This design was run with a modified .lib file in place of the original IHP SG13G2 PDK's. Gate delays, capacitances and power were changed (see the excerpt below), so these are not the results of the original IHP SG13G2. The PDK's .lef, .gds and wire RC files are unchanged.

## config.mk

```make
export PLATFORM = ihp-sg13g2
export DESIGN_NAME = ifft8_stream
export DESIGN_NICKNAME = d
export VERILOG_FILES = /design/src/rtl/ifft8_stream.sv
export SDC_FILE = /design/constraint.sdc
export NUM_CORES = 2
export LEC_CHECK = 0
export BUFFER_PORTS_ARGS = -buffer_cell sg13g2_buf_2
export CORE_MARGIN = 22
export CORE_UTILIZATION = 40
export DETAILED_ROUTE_END_ITERATION = 16
export GPL_ROUTABILITY_DRIVEN = 0
export GPL_TIMING_DRIVEN = 1
export LIB_FILES = /design/modified/sg13g2_stdcell_typ_1p20V_25C.lib
export PLACE_DENSITY_LB_ADDON = 0.25
export SYNTH_ARGS = -nofsm -noshare
export SYNTH_HDL_FRONTEND = slang
export SYNTH_SLANG_ARGS = --single-unit
```

## constraint.sdc

```tcl
create_clock -name clk -period 15.4 [get_ports clk]
set_input_delay 4.62 -clock clk [delete_from_list [all_inputs] [get_ports clk]]
set_output_delay 4.62 -clock clk [all_outputs]
set_load 0.02 [all_outputs]
```

## src/rtl/ifft8_stream.sv

```systemverilog
// ----------------------------------------------------------------------------
// ifft8_stream
//   Streaming 8-point inverse DFT.  A frame of eight frequency bins X[0..7] is
//   loaded one bin per handshake, then each time sample
//       x[n] = (1/8) * sum_k X[k] * e^(+j*2*pi*k*n/8)
//   is computed by accumulating one twiddled term per cycle (8 cycles per n)
//   and presented on a valid/ready output until it is accepted.
//
//   Ports
//     clk        rising-edge clock
//     rst        synchronous active-high reset
//     in_valid   bin presented          in_ready  block accepts bins (LOAD)
//     in_re/im   bin, signed W bits
//     out_valid  sample presented       out_ready consumer accepts sample
//     out_re/im  sample, signed W bits  out_last  high with sample n=7
//     busy       high whenever the block is not in LOAD
// ----------------------------------------------------------------------------
module ifft8_stream #(
    parameter int W = 32
) (
    input  logic                clk,
    input  logic                rst,
    input  logic                in_valid,
    output logic                in_ready,
    input  logic signed [W-1:0] in_re,
    input  logic signed [W-1:0] in_im,
    output logic                out_valid,
    input  logic                out_ready,
    output logic signed [W-1:0] out_re,
    output logic signed [W-1:0] out_im,
    output logic                out_last,
    output logic                busy
);

    localparam int AW = W + 8;   // accumulator width
    localparam int PW = W + 16;  // width of the 0.7071 product

    typedef enum logic [1:0] {
        LOAD = 2'd0,
        CALC = 2'd1,
        OUT  = 2'd2
    } state_t;

    state_t                 state_q, state_d;
    logic [2:0]             k_q, k_d;
    logic [2:0]             n_q, n_d;
    logic signed [AW-1:0]   acc_re_q, acc_re_d;
    logic signed [AW-1:0]   acc_im_q, acc_im_d;
    logic signed [W-1:0]    out_re_q, out_re_d;
    logic signed [W-1:0]    out_im_q, out_im_d;
    logic                   out_valid_q, out_valid_d;

    logic signed [W-1:0]    bin_re_q [8];
    logic signed [W-1:0]    bin_im_q [8];
    logic                   bin_we;

    logic [2:0]             angle;
    logic signed [W-1:0]    xr, xi;
    logic signed [AW-1:0]   ext_re, ext_im;
    logic signed [AW-1:0]   cp_re, cn_re, cp_im, cn_im;
    logic signed [AW-1:0]   term_re, term_im;
    logic signed [AW-1:0]   sum_re, sum_im;

    // x * (+/-23170) >>> 15, i.e. x * (+/-0.7071) rounded toward -inf.  The
    // sign is applied to the product before the shift, so the negative
    // coefficient floors independently of the positive one.
    function automatic logic signed [AW-1:0] mul_c(input logic signed [W-1:0] x,
                                                   input logic neg);
        logic signed [PW-1:0] p;
        p = $signed(PW'(x)) * $signed(PW'(23170));
        if (neg) begin
            p = -p;
        end
        return AW'(p >>> 15);
    endfunction

    // ------------------------------------------------------------------
    // Bin buffer: one write port, addressed by the load index.
    // ------------------------------------------------------------------
    for (genvar gi = 0; gi < 8; gi++) begin : g_bin
        always_ff @(posedge clk) begin
            if (bin_we && (k_q == 3'(gi))) begin
                bin_re_q[gi] <= in_re;
                bin_im_q[gi] <= in_im;
            end
        end
    end

    // ------------------------------------------------------------------
    // Twiddle term for bin k at sample n.  Angle index a = k*n mod 8
    // selects (cos, sin) from {0, +/-1, +/-0.7071}; exact coefficients are
    // handled by routing/negation only.
    // ------------------------------------------------------------------
    assign angle  = 3'(k_q * n_q);
    assign xr     = bin_re_q[k_q];
    assign xi     = bin_im_q[k_q];
    assign ext_re = AW'(xr);
    assign ext_im = AW'(xi);
    assign cp_re  = mul_c(xr, 1'b0);
    assign cn_re  = mul_c(xr, 1'b1);
    assign cp_im  = mul_c(xi, 1'b0);
    assign cn_im  = mul_c(xi, 1'b1);

    always_comb begin
        term_re = '0;
        term_im = '0;
        case (angle)
            3'd0: begin term_re = ext_re;        term_im = ext_im;        end
            3'd1: begin term_re = cp_re - cp_im; term_im = cp_re + cp_im; end
            3'd2: begin term_re = -ext_im;       term_im = ext_re;        end
            3'd3: begin term_re = cn_re - cp_im; term_im = cp_re + cn_im; end
            3'd4: begin term_re = -ext_re;       term_im = -ext_im;       end
            3'd5: begin term_re = cn_re - cn_im; term_im = cn_re + cn_im; end
            3'd6: begin term_re = ext_im;        term_im = -ext_re;       end
            default: begin term_re = cp_re - cn_im; term_im = cn_re + cp_im; end
        endcase
    end

    assign sum_re = acc_re_q + term_re;
    assign sum_im = acc_im_q + term_im;

    // ------------------------------------------------------------------
    // Control: next-state and datapath updates
    // ------------------------------------------------------------------
    always_comb begin
        state_d     = state_q;
        k_d         = k_q;
        n_d         = n_q;
        acc_re_d    = acc_re_q;
        acc_im_d    = acc_im_q;
        out_re_d    = out_re_q;
        out_im_d    = out_im_q;
        out_valid_d = out_valid_q;
        bin_we      = 1'b0;

        case (state_q)
            LOAD: begin
                if (in_valid) begin
                    bin_we = !rst;
                    k_d    = k_q + 3'd1;   // wraps to 0 after bin 7
                    if (k_q == 3'd7) begin
                        state_d = CALC;
                        n_d     = 3'd0;
                    end
                end
            end
            CALC: begin
                k_d = k_q + 3'd1;
                if (k_q == 3'd7) begin
                    // Final term: scale by 1/8 and present.  The accumulator
                    // is cleared here so the next n starts from zero.
                    out_re_d    = W'(sum_re >>> 3);
                    out_im_d    = W'(sum_im >>> 3);
                    out_valid_d = 1'b1;
                    acc_re_d    = '0;
                    acc_im_d    = '0;
                    state_d     = OUT;
                end else begin
                    acc_re_d = sum_re;
                    acc_im_d = sum_im;
                end
            end
            OUT: begin
                if (out_ready) begin
                    out_valid_d = 1'b0;
                    k_d         = 3'd0;
                    if (n_q == 3'd7) begin
                        n_d     = 3'd0;
                        state_d = LOAD;
                    end else begin
                        n_d     = n_q + 3'd1;
                        state_d = CALC;
                    end
                end
            end
            default: begin
                state_d = LOAD;
                k_d     = 3'd0;
                n_d     = 3'd0;
            end
        endcase
    end

    always_ff @(posedge clk) begin
        if (rst) begin
            state_q     <= LOAD;
            k_q         <= '0;
            n_q         <= '0;
            acc_re_q    <= '0;
            acc_im_q    <= '0;
            out_re_q    <= '0;
            out_im_q    <= '0;
            out_valid_q <= 1'b0;
        end else begin
            state_q     <= state_d;
            k_q         <= k_d;
            n_q         <= n_d;
            acc_re_q    <= acc_re_d;
            acc_im_q    <= acc_im_d;
            out_re_q    <= out_re_d;
            out_im_q    <= out_im_d;
            out_valid_q <= out_valid_d;
        end
    end

    assign in_ready  = (state_q == LOAD);
    assign busy      = (state_q != LOAD);
    assign out_valid = out_valid_q;
    assign out_re    = out_re_q;
    assign out_im    = out_im_q;
    assign out_last  = out_valid_q && (n_q == 3'd7);

endmodule

```

## ihp-sg13g2_excerpts/config.mk

```make
# Some lines of ihp-sg13g2/config.mk
# A value set with ?= is a default, which the design's own settings replace.
export DONT_USE_CELLS += \
sg13g2_lgcp_1 \
sg13g2_sighold \
sg13g2_slgcp_1 \
sg13g2_dfrbp_2
export IO_PLACER_V ?= Metal2
export IO_PLACER_H ?= Metal3
export MIN_ROUTING_LAYER    ?= Metal2
export MAX_ROUTING_LAYER    ?= Metal5
```

## ihp-sg13g2_excerpts/tech.lef

```lef
# Some lines of ihp-sg13g2/lef/sg13g2_tech.lef
LAYER Metal2
  TYPE ROUTING ;
  DIRECTION VERTICAL ;
  PITCH 0.48 ;
  WIDTH 0.20 ;
END Metal2
LAYER Metal3
  TYPE ROUTING ;
  DIRECTION HORIZONTAL ;
  PITCH 0.42 ;
  WIDTH 0.20 ;
END Metal3
LAYER Metal4
  TYPE ROUTING ;
  DIRECTION VERTICAL ;
  PITCH 0.48 ;
  WIDTH 0.20 ;
END Metal4
LAYER Metal5
  TYPE ROUTING ;
  DIRECTION HORIZONTAL ;
  PITCH 0.42 ;
  WIDTH 0.20 ;
END Metal5
# Some lines of ihp-sg13g2/lef/sg13g2_stdcell.lef
SITE CoreSite
  CLASS CORE ;
  SIZE 0.48 BY 3.78 ;
END CoreSite
```

## ihp-sg13g2_excerpts/setRC.tcl

```tcl
# Some lines of ihp-sg13g2/setRC.tcl
# Resistance in kohm and capacitance in pF, per um of wire. Final timing uses extracted values instead.
set_layer_rc -layer Metal2 -resistance 2.53519E-03 -capacitance 1.69121E-04
set_layer_rc -layer Metal3 -resistance 1.54329E-03 -capacitance 1.82832E-04
set_layer_rc -layer Metal4 -resistance 6.31424E-04 -capacitance 1.66454E-04
set_layer_rc -layer Metal5 -resistance 6.84051E-04 -capacitance 8.57431E-05
set_wire_rc -signal -resistance 2.07259E-03 -capacitance 1.73072E-04
set_wire_rc -clock -resistance 2.48603E-03 -capacitance 1.44812E-04
```

## ihp-sg13g2_excerpts/modified/cells.lib

```liberty
/* Modified .lib (not the original IHP SG13G2 values) */
/* An excerpt, not the whole library; the values are the modified ones that the flow read. Cells:
   for some kinds of gate, the type with the most total area after synthesis. It also covers part of
   the worst setup path after layout. Delay tables are given for some arcs of that path, cut to the
   rows and columns near its slews and loads. Where several tables fit an arc's edges, the slowest
   sets its delay; tables that set no delay on this path are left out. The other tables are samples,
   cut to their first index points. Everything else is left out. */
/* /design/modified/sg13g2_stdcell_typ_1p20V_25C.lib (modified) */
library (sg13g2_stdcell_typ_1p20V_25C) {
  delay_model : table_lookup;
  capacitive_load_unit (1,pf);
  leakage_power_unit : "1pW";
  time_unit : "1ns";
  voltage_unit : "1V";
  nom_voltage : 1.2;
  power_lut_template (POWER_7x7ds1) {
    variable_1 : input_transition_time;
    variable_2 : total_output_net_capacitance;
  }
  lu_table_template (TIMING_DELAY_7x7ds1) {
    variable_1 : input_net_transition;
    variable_2 : total_output_net_capacitance;
  }
  power_lut_template (passive_POWER_7x1ds1) {
    variable_1 : input_transition_time;
  }
  cell (sg13g2_a21oi_1) {
    area : 9.072;
    cell_leakage_power : 272.455;
    pin (Y) {
      direction : "output";
      function : "!((A1*A2)+B1)";
      timing () {
        related_pin : "A2";
        timing_sense : negative_unate;
        timing_type : combinational;
        cell_fall (TIMING_DELAY_7x7ds1) {
          index_1 ("0.0186, 0.0966");
          index_2 ("0.001, 0.0234");
          values ( \
            "0.0415401, 0.131331", \
            "0.0688989, 0.166804" \
          );
        }
      }
    }
    pin (A1) {
      direction : "input";
      capacitance : 0.00295364;
    }
    pin (A2) {
      direction : "input";
      capacitance : 0.0029885;
    }
    pin (B1) {
      direction : "input";
      capacitance : 0.00282072;
    }
  }
  cell (sg13g2_and2_1) {
    area : 9.072;
    cell_leakage_power : 243.57;
    pin (X) {
      direction : "output";
      function : "(A*B)";
      timing () {
        related_pin : "A";
        timing_sense : positive_unate;
        timing_type : combinational;
        cell_rise (TIMING_DELAY_7x7ds1) {
          index_1 ("0.0186, 0.0966");
          index_2 ("0.001, 0.0234, 0.039");
          values ( \
            "0.0609937, 0.124275, 0.164482", \
            "0.0906082, 0.154785, 0.194922" \
          );
        }
      }
    }
    pin (A) {
      direction : "input";
      capacitance : 0.00236458;
    }
    pin (B) {
      direction : "input";
      capacitance : 0.00235859;
    }
  }
  cell (sg13g2_buf_1) {
    area : 7.2576;
    cell_leakage_power : 183.126;
    pin (X) {
      direction : "output";
      function : "A";
      timing () {
        related_pin : "A";
        timing_sense : positive_unate;
        timing_type : combinational;
        cell_rise (TIMING_DELAY_7x7ds1) {
          index_1 ("0.0966, 0.174, 0.3294");
          index_2 ("0.001, 0.0234, 0.039, 0.0648, 0.108, 0.18");
          values ( \
            "0.0713579, 0.128336, 0.165872, 0.227633, 0.331121, 0.503251", \
            "0.0892577, 0.14687, 0.184335, 0.2462, 0.349549, 0.52194", \
            "0.114301, 0.174325, 0.21172, 0.273305, 0.376533, 0.548757" \
          );
        }
      }
    }
    pin (A) {
      direction : "input";
      capacitance : 0.00192388;
    }
  }
  cell (sg13g2_dfrbpq_1) {
    area : 48.9888;
    cell_leakage_power : 1128.24;
    pin (Q) {
      direction : "output";
      function : "IQ";
      timing () {
        related_pin : "CLK";
        timing_sense : non_unate;
        timing_type : rising_edge;
        cell_rise (TIMING_DELAY_7x7ds1) {
          index_1 ("0.0186, 0.0966, 0.174");
          index_2 ("0.0648, 0.108");
          values ( \
            "0.276128, 0.374153", \
            "0.30721, 0.405299", \
            "0.328141, 0.4262" \
          );
        }
      }
    }
    pin (CLK) {
      direction : "input";
      capacitance : 0.00224344;
      internal_power () {
        rise_power (passive_POWER_7x1ds1) {
          index_1 ("0.0186, 0.0966, 0.174");
          values ( \
            "0.0135876, 0.0131124, 0.0131449" \
          );
        }
      }
    }
    pin (D) {
      direction : "input";
      capacitance : 0.00114989;
    }
    pin (RESET_B) {
      direction : "input";
      capacitance : 0.00412019;
    }
    ff (IQ,IQN) {
      clear : "RESET_B'";
      clocked_on : "CLK";
      next_state : "D";
    }
  }
  cell (sg13g2_inv_1) {
    area : 5.4432;
    cell_leakage_power : 115.296;
    pin (Y) {
      direction : "output";
      function : "!(A)";
      timing () {
        related_pin : "A";
        timing_sense : negative_unate;
        timing_type : combinational;
        cell_rise (TIMING_DELAY_7x7ds1) {
          index_1 ("0.0186, 0.0966");
          index_2 ("0.001, 0.0234, 0.039");
          values ( \
            "0.0183026, 0.0755582, 0.114042", \
            "0.0354517, 0.113367, 0.153384" \
          );
        }
      }
    }
    pin (A) {
      direction : "input";
      capacitance : 0.00329757;
    }
  }
  cell (sg13g2_mux2_1) {
    area : 18.144;
    cell_leakage_power : 517.312;
    pin (X) {
      direction : "output";
      function : "(!S*A0)+(S*A1)";
      timing () {
        related_pin : "A0";
        timing_sense : positive_unate;
        timing_type : combinational;
        cell_rise (TIMING_DELAY_7x7ds1) {
          index_1 ("0.0966, 0.174, 0.3294");
          index_2 ("0.001, 0.0234, 0.039");
          values ( \
            "0.122863, 0.198986, 0.246714", \
            "0.14879, 0.225872, 0.273753", \
            "0.18621, 0.26483, 0.312441" \
          );
        }
      }
      internal_power () {
        related_pin : "S";
        rise_power (POWER_7x7ds1) {
          index_1 ("0.0186, 0.0966, 0.174");
          index_2 ("0.001, 0.0234");
          values ( \
            "0.0110737, 0.011538", \
            "0.0109622, 0.011403", \
            "0.0109242, 0.0112786" \
          );
        }
      }
    }
    pin (A0) {
      direction : "input";
      capacitance : 0.00314202;
    }
    pin (A1) {
      direction : "input";
      capacitance : 0.00325961;
    }
    pin (S) {
      direction : "input";
      capacitance : 0.00570685;
    }
  }
  cell (sg13g2_nand2_1) {
    area : 7.2576;
    cell_leakage_power : 134.868;
    pin (Y) {
      direction : "output";
      function : "!(A*B)";
    }
    pin (A) {
      direction : "input";
      capacitance : 0.00300137;
    }
    pin (B) {
      direction : "input";
      capacitance : 0.00309724;
    }
  }
  cell (sg13g2_nand4_1) {
    area : 10.8864;
    pin (Y) {
      direction : "output";
      function : "!(A*B*C*D)";
      timing () {
        related_pin : "B";
        timing_sense : negative_unate;
        timing_type : combinational;
        cell_fall (TIMING_DELAY_7x7ds1) {
          index_1 ("0.0966, 0.174, 0.3294");
          index_2 ("0.001, 0.0234");
          values ( \
            "0.0737994, 0.213731", \
            "0.0878074, 0.236812", \
            "0.108048, 0.278789" \
          );
        }
      }
    }
    pin (A) {
      direction : "input";
      capacitance : 0.00298587;
    }
    pin (B) {
      direction : "input";
      capacitance : 0.00313075;
    }
    pin (C) {
      direction : "input";
      capacitance : 0.00315023;
    }
    pin (D) {
      direction : "input";
      capacitance : 0.00311931;
    }
  }
  cell (sg13g2_nor2_1) {
    area : 7.2576;
    cell_leakage_power : 191.553;
    pin (Y) {
      direction : "output";
      function : "!(A+B)";
    }
    pin (A) {
      direction : "input";
      capacitance : 0.00374004;
    }
    pin (B) {
      direction : "input";
      capacitance : 0.00359044;
    }
  }
  cell (sg13g2_nor4_1) {
    area : 10.8864;
    pin (Y) {
      direction : "output";
      function : "!(A+B+C+D)";
      timing () {
        related_pin : "A";
        timing_sense : negative_unate;
        timing_type : combinational;
        cell_fall (TIMING_DELAY_7x7ds1) {
          index_1 ("0.0186, 0.0966");
          index_2 ("0.001, 0.0234");
          values ( \
            "0.0173893, 0.0496731", \
            "0.0377411, 0.077916" \
          );
        }
      }
    }
    pin (A) {
      direction : "input";
      capacitance : 0.0036737;
    }
    pin (B) {
      direction : "input";
      capacitance : 0.00369369;
    }
    pin (C) {
      direction : "input";
      capacitance : 0.00365597;
    }
    pin (D) {
      direction : "input";
      capacitance : 0.00348409;
    }
  }
  cell (sg13g2_o21ai_1) {
    area : 9.072;
    cell_leakage_power : 145.636;
    pin (Y) {
      direction : "output";
      function : "!((A1+A2)*B1)";
      timing () {
        related_pin : "B1";
        timing_sense : negative_unate;
        timing_type : combinational;
        when : "(!A1 * A2)";
        cell_rise (TIMING_DELAY_7x7ds1) {
          index_1 ("0.0186, 0.0966, 0.174, 0.3294");
          index_2 ("0.001, 0.0234");
          values ( \
            "0.0159889, 0.0633564", \
            "0.0304951, 0.0898262", \
            "0.0381325, 0.111905", \
            "0.0489568, 0.147361" \
          );
        }
      }
    }
    pin (A1) {
      direction : "input";
      capacitance : 0.0034727;
    }
    pin (A2) {
      direction : "input";
      capacitance : 0.00344082;
    }
    pin (B1) {
      direction : "input";
      capacitance : 0.00330592;
    }
  }
  cell (sg13g2_or2_1) {
    area : 9.072;
    cell_leakage_power : 204.513;
    pin (X) {
      direction : "output";
      function : "(A+B)";
      timing () {
        related_pin : "A";
        timing_sense : positive_unate;
        timing_type : combinational;
        cell_rise (TIMING_DELAY_7x7ds1) {
          index_1 ("0.0186, 0.0966");
          index_2 ("0.001, 0.0234, 0.039");
          values ( \
            "0.054112, 0.117447, 0.159143", \
            "0.0897892, 0.153627, 0.195373" \
          );
        }
      }
    }
    pin (A) {
      direction : "input";
      capacitance : 0.00249344;
    }
    pin (B) {
      direction : "input";
      capacitance : 0.00232009;
    }
  }
  cell (sg13g2_tiehi) {
    area : 7.2576;
    cell_leakage_power : 96.3897;
    pin (L_HI) {
      direction : "output";
      function : "1";
    }
  }
  cell (sg13g2_xnor2_1) {
    area : 14.5152;
    cell_leakage_power : 270.726;
    pin (Y) {
      direction : "output";
      function : "!(A^B)";
      timing () {
        related_pin : "B";
        timing_sense : positive_unate;
        timing_type : combinational;
        when : "A";
        cell_rise (TIMING_DELAY_7x7ds1) {
          index_1 ("0.0966, 0.174, 0.3294");
          index_2 ("0.001, 0.0234, 0.039");
          values ( \
            "0.0591953, 0.0995106, 0.125002", \
            "0.0717906, 0.112633, 0.138247", \
            "0.0895815, 0.131897, 0.157388" \
          );
        }
      }
      internal_power () {
        related_pin : "B";
        rise_power (POWER_7x7ds1) {
          index_1 ("0.0186, 0.0966, 0.174");
          index_2 ("0.001, 0.0234, 0.039");
          values ( \
            "0.012807, 0.0127538, 0.0124632", \
            "0.0122641, 0.0125179, 0.0124563", \
            "0.0122731, 0.0125404, 0.0124519" \
          );
        }
      }
    }
    pin (A) {
      direction : "input";
      capacitance : 0.00657749;
    }
    pin (B) {
      direction : "input";
      capacitance : 0.00595332;
    }
  }
}
```

Results with the modified .lib:
# Word level (Yosys, flattened, before mapping)

Memories as Yosys holds them, arrays and structs flattened. A register that Yosys moved wholly into a read port is not among the register bits.
Cells that the tools add are included.

Bits of input ports: 68
Bits in writable memories: 512
Output and inout bits: 68
Word-level logic and storage cells: 169
Bits in registers: 153
Memories: 2

Multiply operators: 3
$add $sub $neg: 16
Reductions and logical operators: 34
Bitwise gates (word level): 1
Multiplexer cells: 85
Equal/unequal tests: 20

Memory list:

| memory   | words | width | read ports | clocked after memory_dff | write ports | RTL line | source |
|---|---|---|---|---|---|---|---|
| bin_im_q | 8     | 32    | 1          | 1                        | 1           | 54       | `logic signed [W-1:0] bin_im_q [8];` |
| bin_re_q | 8     | 32    | 1          | 1                        | 1           | 53       | `logic signed [W-1:0] bin_re_q [8];` |

Operators by type and width:

| cell                                                | count |
|---|---|
| one-hot mux 40 bit (7 select lines)                 | 2 |
| 2-to-1 mux 32 bit                                   | 14 |
| OR reduction 32 bit                                 | 14 |
| adder 33 x 33 -> 34 bit                             | 4 |
| subtractor 33 x 33 -> 34 bit                        | 4 |
| negator 48 bit                                      | 2 |
| multiplier 32 x 15 -> 47 bit, second input constant | 2 |
| adder 40 bit                                        | 2 |
| 2-to-1 mux 40 bit                                   | 2 |
| negator 32 -> 40 bit                                | 2 |
| 2-to-1 mux 3 bit                                    | 24 |
| 2-to-1 mux 1 bit                                    | 35 |
| == test 3 bit, second input constant                | 8 |
| one-hot mux 3 bit (3 select lines)                  | 2 |
| == test 3 x 2 -> 1 bit, second input constant       | 4 |
| logical AND 1 bit                                   | 9 |
| 2-to-1 mux 2 bit                                    | 4 |
| AND reduction 4 bit                                 | 2 |
| adder 3 x 1 -> 3 bit, second input constant         | 2 |
| == test 3 x 1 -> 1 bit, second input constant       | 2 |
| zero test 3 bit                                     | 2 |
| inequality test 2 bit, second input constant        | 3 |
| one-hot mux 2 bit (3 select lines)                  | 1 |
| AND reduction 2 bit                                 | 2 |
| 10 further kinds                                    | 11 |

# Depth between registers and ports, before layout

Depth after elaboration: 14
Mapped depth: 82
Depth with buffers taken out: 52

# Worst setup path before layout

OpenSTA, ideal clock, no wires.

Path type: reg2reg
Start: register (tool-made name)
End: register out_re_q[30] (netlist: out_re[30])
Path buffers: 21
Setup time: 0.101 ns
Path slack: 8.301 ns
Period minus slack after synthesis: 7.099 ns
Arrival: 6.998 ns
Data required time: 15.299 ns
Stages on the path, launching flop included: 74
Cell sequence: dfrbpq_1 -> buf_16 -> buf_16 -> buf_16 -> mux4_1 -> mux2_1 -> buf_8 -> or2_1 -> buf_2 -> o21ai_1 -> xor2_1 -> mux2_2 -> buf_8 -> nand3_1 -> buf_4 -> a221oi_1 -> or4_1 -> buf_8 -> [38 not listed] -> a221oi_1 -> or2_1 -> a21oi_1 -> o21ai_1 -> and2_1 -> buf_2 -> a22oi_1 -> and3_2 -> buf_4 -> a21oi_1 -> nor4_2 -> nand2_2 -> a21o_1 -> a221oi_1 -> mux2_2 -> xor2_1 -> nand2_1 -> a21oi_2

RTL lines:

| element                | RTL line | source |
|---|---|---|
| end signal: assignment | 200      | `out_re_q <= out_re_d;` |
| end: declaration       | 49       | `logic signed [W-1:0] out_re_q, out_re_d;` |

# Use of the excerpt's cells after synthesis

Instances and area:

| cell             | count | total area (µm²) |
|---|---|---|
| dfrbpq_1         | 658   | 32234.6 |
| xnor2_1          | 910   | 13208.8 |
| mux2_1           | 724   | 13136.3 |
| o21ai_1          | 884   | 8019.6 |
| nand2_1          | 996   | 7228.6 |
| a21oi_1          | 754   | 6840.3 |
| nor2_1           | 863   | 6263.3 |
| buf_1            | 811   | 5885.9 |
| and2_1           | 217   | 1968.6 |
| inv_1            | 268   | 1458.8 |
| or2_1            | 135   | 1224.7 |
| nand4_1          | 83    | 903.6 |
| nor4_1           | 54    | 587.9 |
| tiehi            | 1     | 7.3 |
| other types (30) | 3033  | 42567.6 |
| total            | 10391 | 141535.9 |

# Worst setup path after layout, arc by arc

With extracted wires. A load is pins plus wire; the timer also models wire resistance, so a delay can differ from the table's value at that load.

Path type: reg2reg
Clock arrival at the launching flip-flop: 0.2997 ns

Arcs:

| cell            | timing arc | edges      | input wire delay (ns) | input transition (ns) | fanout | load (pF) | arc delay (ns) | output arrival (ns) |
|---|---|---|---|---|---|---|---|---|
| dfrbpq_1        | CLK->Q     | rise->rise | 0.0000                | 0.0202                | 8      | 0.0820    | 0.3142         | 0.6140 |
| buf_1           | A->X       | rise->rise | 0.0014                | 0.2745                | 5      | 0.0898    | 0.3208         | 0.9361 |
| buf_1           | A->X       | rise->rise | 0.0065                | 0.3172                | 8      | 0.0883    | 0.3270         | 1.2695 |
| buf_1           | A->X       | rise->rise | 0.0004                | 0.3116                | 7      | 0.1063    | 0.3676         | 1.6375 |
| mux4_1          | S0->X      | rise->rise | 0.0023                | 0.3740                | 2      | 0.0274    | 0.3695         | 2.0093 |
| mux2_1          | A0->X      | rise->rise | 0.0011                | 0.1412                | 5      | 0.0270    | 0.2251         | 2.2355 |
| buf_1           | A->X       | rise->rise | 0.0005                | 0.1305                | 6      | 0.0300    | 0.1522         | 2.3882 |
| buf_1           | A->X       | rise->rise | 0.0001                | 0.1105                | 8      | 0.0444    | 0.1820         | 2.5703 |
| nor2b_1         | A->Y       | rise->fall | 0.0005                | 0.1599                | 3      | 0.0148    | 0.0656         | 2.6363 |
| a21o_1          | A2->X      | fall->fall | 0.0001                | 0.0482                | 1      | 0.0047    | 0.1169         | 2.7534 |
| a221oi_1        | A2->Y      | fall->rise | 0.0000                | 0.0313                | 3      | 0.0268    | 0.3352         | 3.0886 |
| mux2_1          | S->X       | rise->fall | 0.0006                | 0.3673                | 1      | 0.0036    | 0.2580         | 3.3472 |
| [30 not listed] | --         | --         | --                    | --                    | --     | --        | --             | -- |
| o21ai_1         | B1->Y      | fall->rise | 0.0000                | 0.0746                | 1      | 0.0037    | 0.0331         | 9.3420 |
| a22oi_1         | A2->Y      | rise->fall | 0.0000                | 0.0508                | 4      | 0.0214    | 0.1424         | 9.4845 |
| nor3_1          | B->Y       | fall->rise | 0.0002                | 0.1756                | 1      | 0.0060    | 0.0948         | 9.5796 |
| nor4_1          | A->Y       | rise->fall | 0.0001                | 0.0741                | 1      | 0.0042    | 0.0373         | 9.6169 |
| a221oi_1        | A2->Y      | fall->rise | 0.0000                | 0.0254                | 2      | 0.0222    | 0.2948         | 9.9118 |
| nand4_1         | B->Y       | rise->fall | 0.0008                | 0.3182                | 3      | 0.0190    | 0.2420         | 10.1546 |
| o21ai_1         | B1->Y      | fall->rise | 0.0005                | 0.2022                | 1      | 0.0044    | 0.0519         | 10.2069 |
| a21oi_1         | A2->Y      | rise->fall | 0.0000                | 0.0478                | 2      | 0.0114    | 0.0946         | 10.3015 |
| a22oi_1         | A2->Y      | fall->rise | 0.0001                | 0.0808                | 3      | 0.0169    | 0.1709         | 10.4726 |
| xnor2_1         | B->Y       | rise->rise | 0.0003                | 0.1669                | 1      | 0.0041    | 0.0763         | 10.5492 |
| nand2_1         | B->Y       | rise->fall | 0.0000                | 0.0512                | 1      | 0.0036    | 0.0432         | 10.5925 |
| a21oi_1         | A2->Y      | fall->rise | 0.0000                | 0.0404                | 1      | 0.0026    | 0.0685         | 10.6610 |

Arrival: 10.6610 ns
Data required time: 15.5888 ns
Path slack: 4.9278 ns

Results with the modified .lib:
==> flow_metrics.env <==
export IMPL_run_status="finished with violations"
export IMPL_violations="fanout limit"
export IMPL_drt_wl_total_um=361000
export IMPL_dr_first_iter_drc_count=5052
export IMPL_post_cts_setup_buffers=0
export IMPL_seq_area_sq_um=32200
export IMPL_hold_buffers=0
export IMPL_cp_arrival_ns=10.66
export IMPL_cts_tree="built"
export IMPL_fin_crit_sh_pct=68.0
export IMPL_core_area_sq_um=353000
export IMPL_skew_ns=0.0232
export IMPL_yosysTopAreaCellShare_pct=22.8
export IMPL_hold_path_class="reg2reg"
export IMPL_first_pass_iters=5
export IMPL_fin_ws_ns=4.93
export IMPL_yosys_top_cells_area="dfrbpq_1, xnor2_1, mux2_1"
export IMPL_drive_above_1_share_pct=3.35
export IMPL_drv_fanout=1
export IMPL_crit_required_ns=15.59
export IMPL_place_ws_ns=5.14
export IMPL_fin_crit_ns=10.47
export IMPL_worstSetupStartpointType="register"
export IMPL_wl_metal4_um=20700
export IMPL_antennaDiodeCount=0
export IMPL_synth_area_sq_um=142000
export IMPL_critical_path_class="reg2reg"
export IMPL_grt_pass1_vias=69866
export IMPL_antenna_left=0
export IMPL_rr_worst_depth=53
export IMPL_insertion_delay_ns=0.31
export IMPL_htreeDepth=4
export IMPL_ys_ff_latch=658
export IMPL_setup_viol=0
export IMPL_track_usage_pct=11.0
export IMPL_synth_cell_types=44
export IMPL_ys_seq_area_share_pct=22.8
export IMPL_avgSynthCellArea_sq_um=13.6
export IMPL_clkSinkCount=658
export IMPL_grt_pass1_wl_um=528000
export IMPL_nNetsFinal=10503
export IMPL_fmax_ghz=0.0955
export IMPL_drc=0
export IMPL_cap_viol_max_count=0
export IMPL_metal3_usage_pct=18.9
export IMPL_hold_depth=2
export IMPL_maxSlewViolCount=0
export IMPL_dr_total_vias=72092
export IMPL_min_to="out_re[10]"
export IMPL_syn_inst=10391
export IMPL_synth_warnings=1
export IMPL_n_tap_cell=0
export IMPL_chipHeight_um=639
export IMPL_io_pins=136
export IMPL_vias_per_cell=6.90
export IMPL_worstReg2RegEnd="out_im[31]"
export IMPL_final_common_cell="nand2_1"
export IMPL_slowest_stage="buf_1"
export IMPL_top_usage_layer="Metal2"
export IMPL_clk_pin_slew_ns=0.02
export IMPL_grt_overflow=0
export IMPL_grt_use_metal4_pct=0.562
export IMPL_relSlewSlack_pct=69.0
export IMPL_initial_core_util_pct=40.1
export IMPL_rsz0062_at_grt="no"
export IMPL_wl_metal2_um=170000
export IMPL_antenna_found_initial=6
export IMPL_fill_cells=22341
export IMPL_rows=157
export IMPL_place_detailed_hpwl_um=300000
export IMPL_ctsRootBufferMaster="buf_16"
export IMPL_syn2layout_area_growth_pct=-0.516
export IMPL_wl_metal3_um=170000
export IMPL_post_cts_resized=0
export IMPL_synth_area_leader_cell="dfrbpq_1"
export IMPL_routedWlPerCell_um=34.6
export IMPL_ys_flop_type="dfrbpq_1"
export IMPL_cts_made_buffers=100
export IMPL_multi_input_area_sq_um=90600
export IMPL_die_area_sq_um=408000
export IMPL_fin_tns_setup_ns=0
export IMPL_reg2reg_slack_ns=4.93
export IMPL_path_max_fanout=8
export IMPL_io_buffers=135
export IMPL_critPathMaxStageDelay_ns=0.37
export IMPL_die_x_um=639
export IMPL_min_from="out_re[10]"
export IMPL_grt_start_max_net_pins=17
export IMPL_tightest_slew_ns=0.778
export IMPL_worst_setup_path_end_kind="register"
export IMPL_final_cell_mix="nand2_1, xnor2_1, o21ai_1"
export IMPL_grt_use_metal2_pct=25.2
export IMPL_clock_path_buffers=3
export IMPL_hold_viol=0
==> flip-flops by register name (all words and copies together), names as in the netlist, named ones only <==
name and flops:
acc_re_q 35, out_valid 1, n_q 3, bin_im_q 256, acc_im_q 35, k_q 3, out_im 32, out_re 32
bin_re_q 256, state_q 2
==> per-layer routing <==
metal	vias to the layer above	share of wire (%)
Metal5	-	0.19
Metal4	82	5.7
Metal3	2775	47
Metal2	33980	47
Metal1	35255	-
==> through the flow <==
stage | instance area [sq um] | cells | utilization [%] | hold slack, ns
global route | 141000 | 10448 | 39.9 | 0.249
floorplan | 146000 | 11048 | - | 0.223
detailed placement | 136000 | 10333 | 38.4 | 0.232
global placement | 136000 | 10333 | 38.4 | 0.231
CTS | 141000 | 10448 | 39.9 | 0.238
finish | 141000 | 10448 | 39.9 | 0.235
==> worst max path at each step <==
stage / cells after the start / from / endpoint / slack, ns
after floorplan: 73 / register / out_re[30] / 8.30
after global placement: 57 / register / out_re[30] / 5.30
after detailed placement: 53 / register / out_im[31] / 5.14
after CTS: 53 / register / out_im[31] / 5.01
after global routing: 52 / register / acc_im_q[34] / 4.21
final: 53 / register / out_im[31] / 4.93
==> cells by family after synthesis <==
| family | count (synthesis) | share of synthesized area, % |
|---|---|---|
| flip-flops | 658 | 22.8 |
| XOR/XNOR | 1266 | 13.0 |
| other | 1 | 0.00513 |
| buffers and inverters | 1858 | 13.2 |
| AO/OA/AOI/OAI | 2406 | 17.5 |
| multiplexers | 897 | 13.8 |
| AND/OR/NAND/NOR | 3305 | 19.7 |
==> area by class of cell <==
type	instances	share of cell area, %
Multi-Input combinational cell	7874	64.3
Sequential cell	658	22.9
Timing Repair Buffer	856	4.59
Clock buffer	114	3.65
Tie cell	658	3.39
Inverter	287	1.14
Clock inverter	1	0.00773
==> worst max-delay path, delay by kind of cell, from the launching register on <==
family | cells | cell delay, ns
multiplexers | 3 | 0.86
flip-flops | 1 | 0.31
AO/OA/AOI/OAI | 25 | 4.46
buffers and inverters | 6 | 1.54
AND/OR/NAND/NOR | 17 | 3.01
XOR/XNOR | 2 | 0.15
==> cells in the mapped netlist, types with 235 or more instances <==
library cell,count
nor2_1,863
xnor2_1,910
dfrbpq_1,658
a21oi_1,754
nand3_1,235
buf_2,319
nand2_1,996
xor2_1,356
o21ai_1,884
a221oi_1,258
inv_1,268
a22oi_1,241
buf_4,266
mux2_1,724
buf_1,811
Power is not shown: default switching activity piles up to over one toggle a cycle in this logic, so the estimate is an artifact.
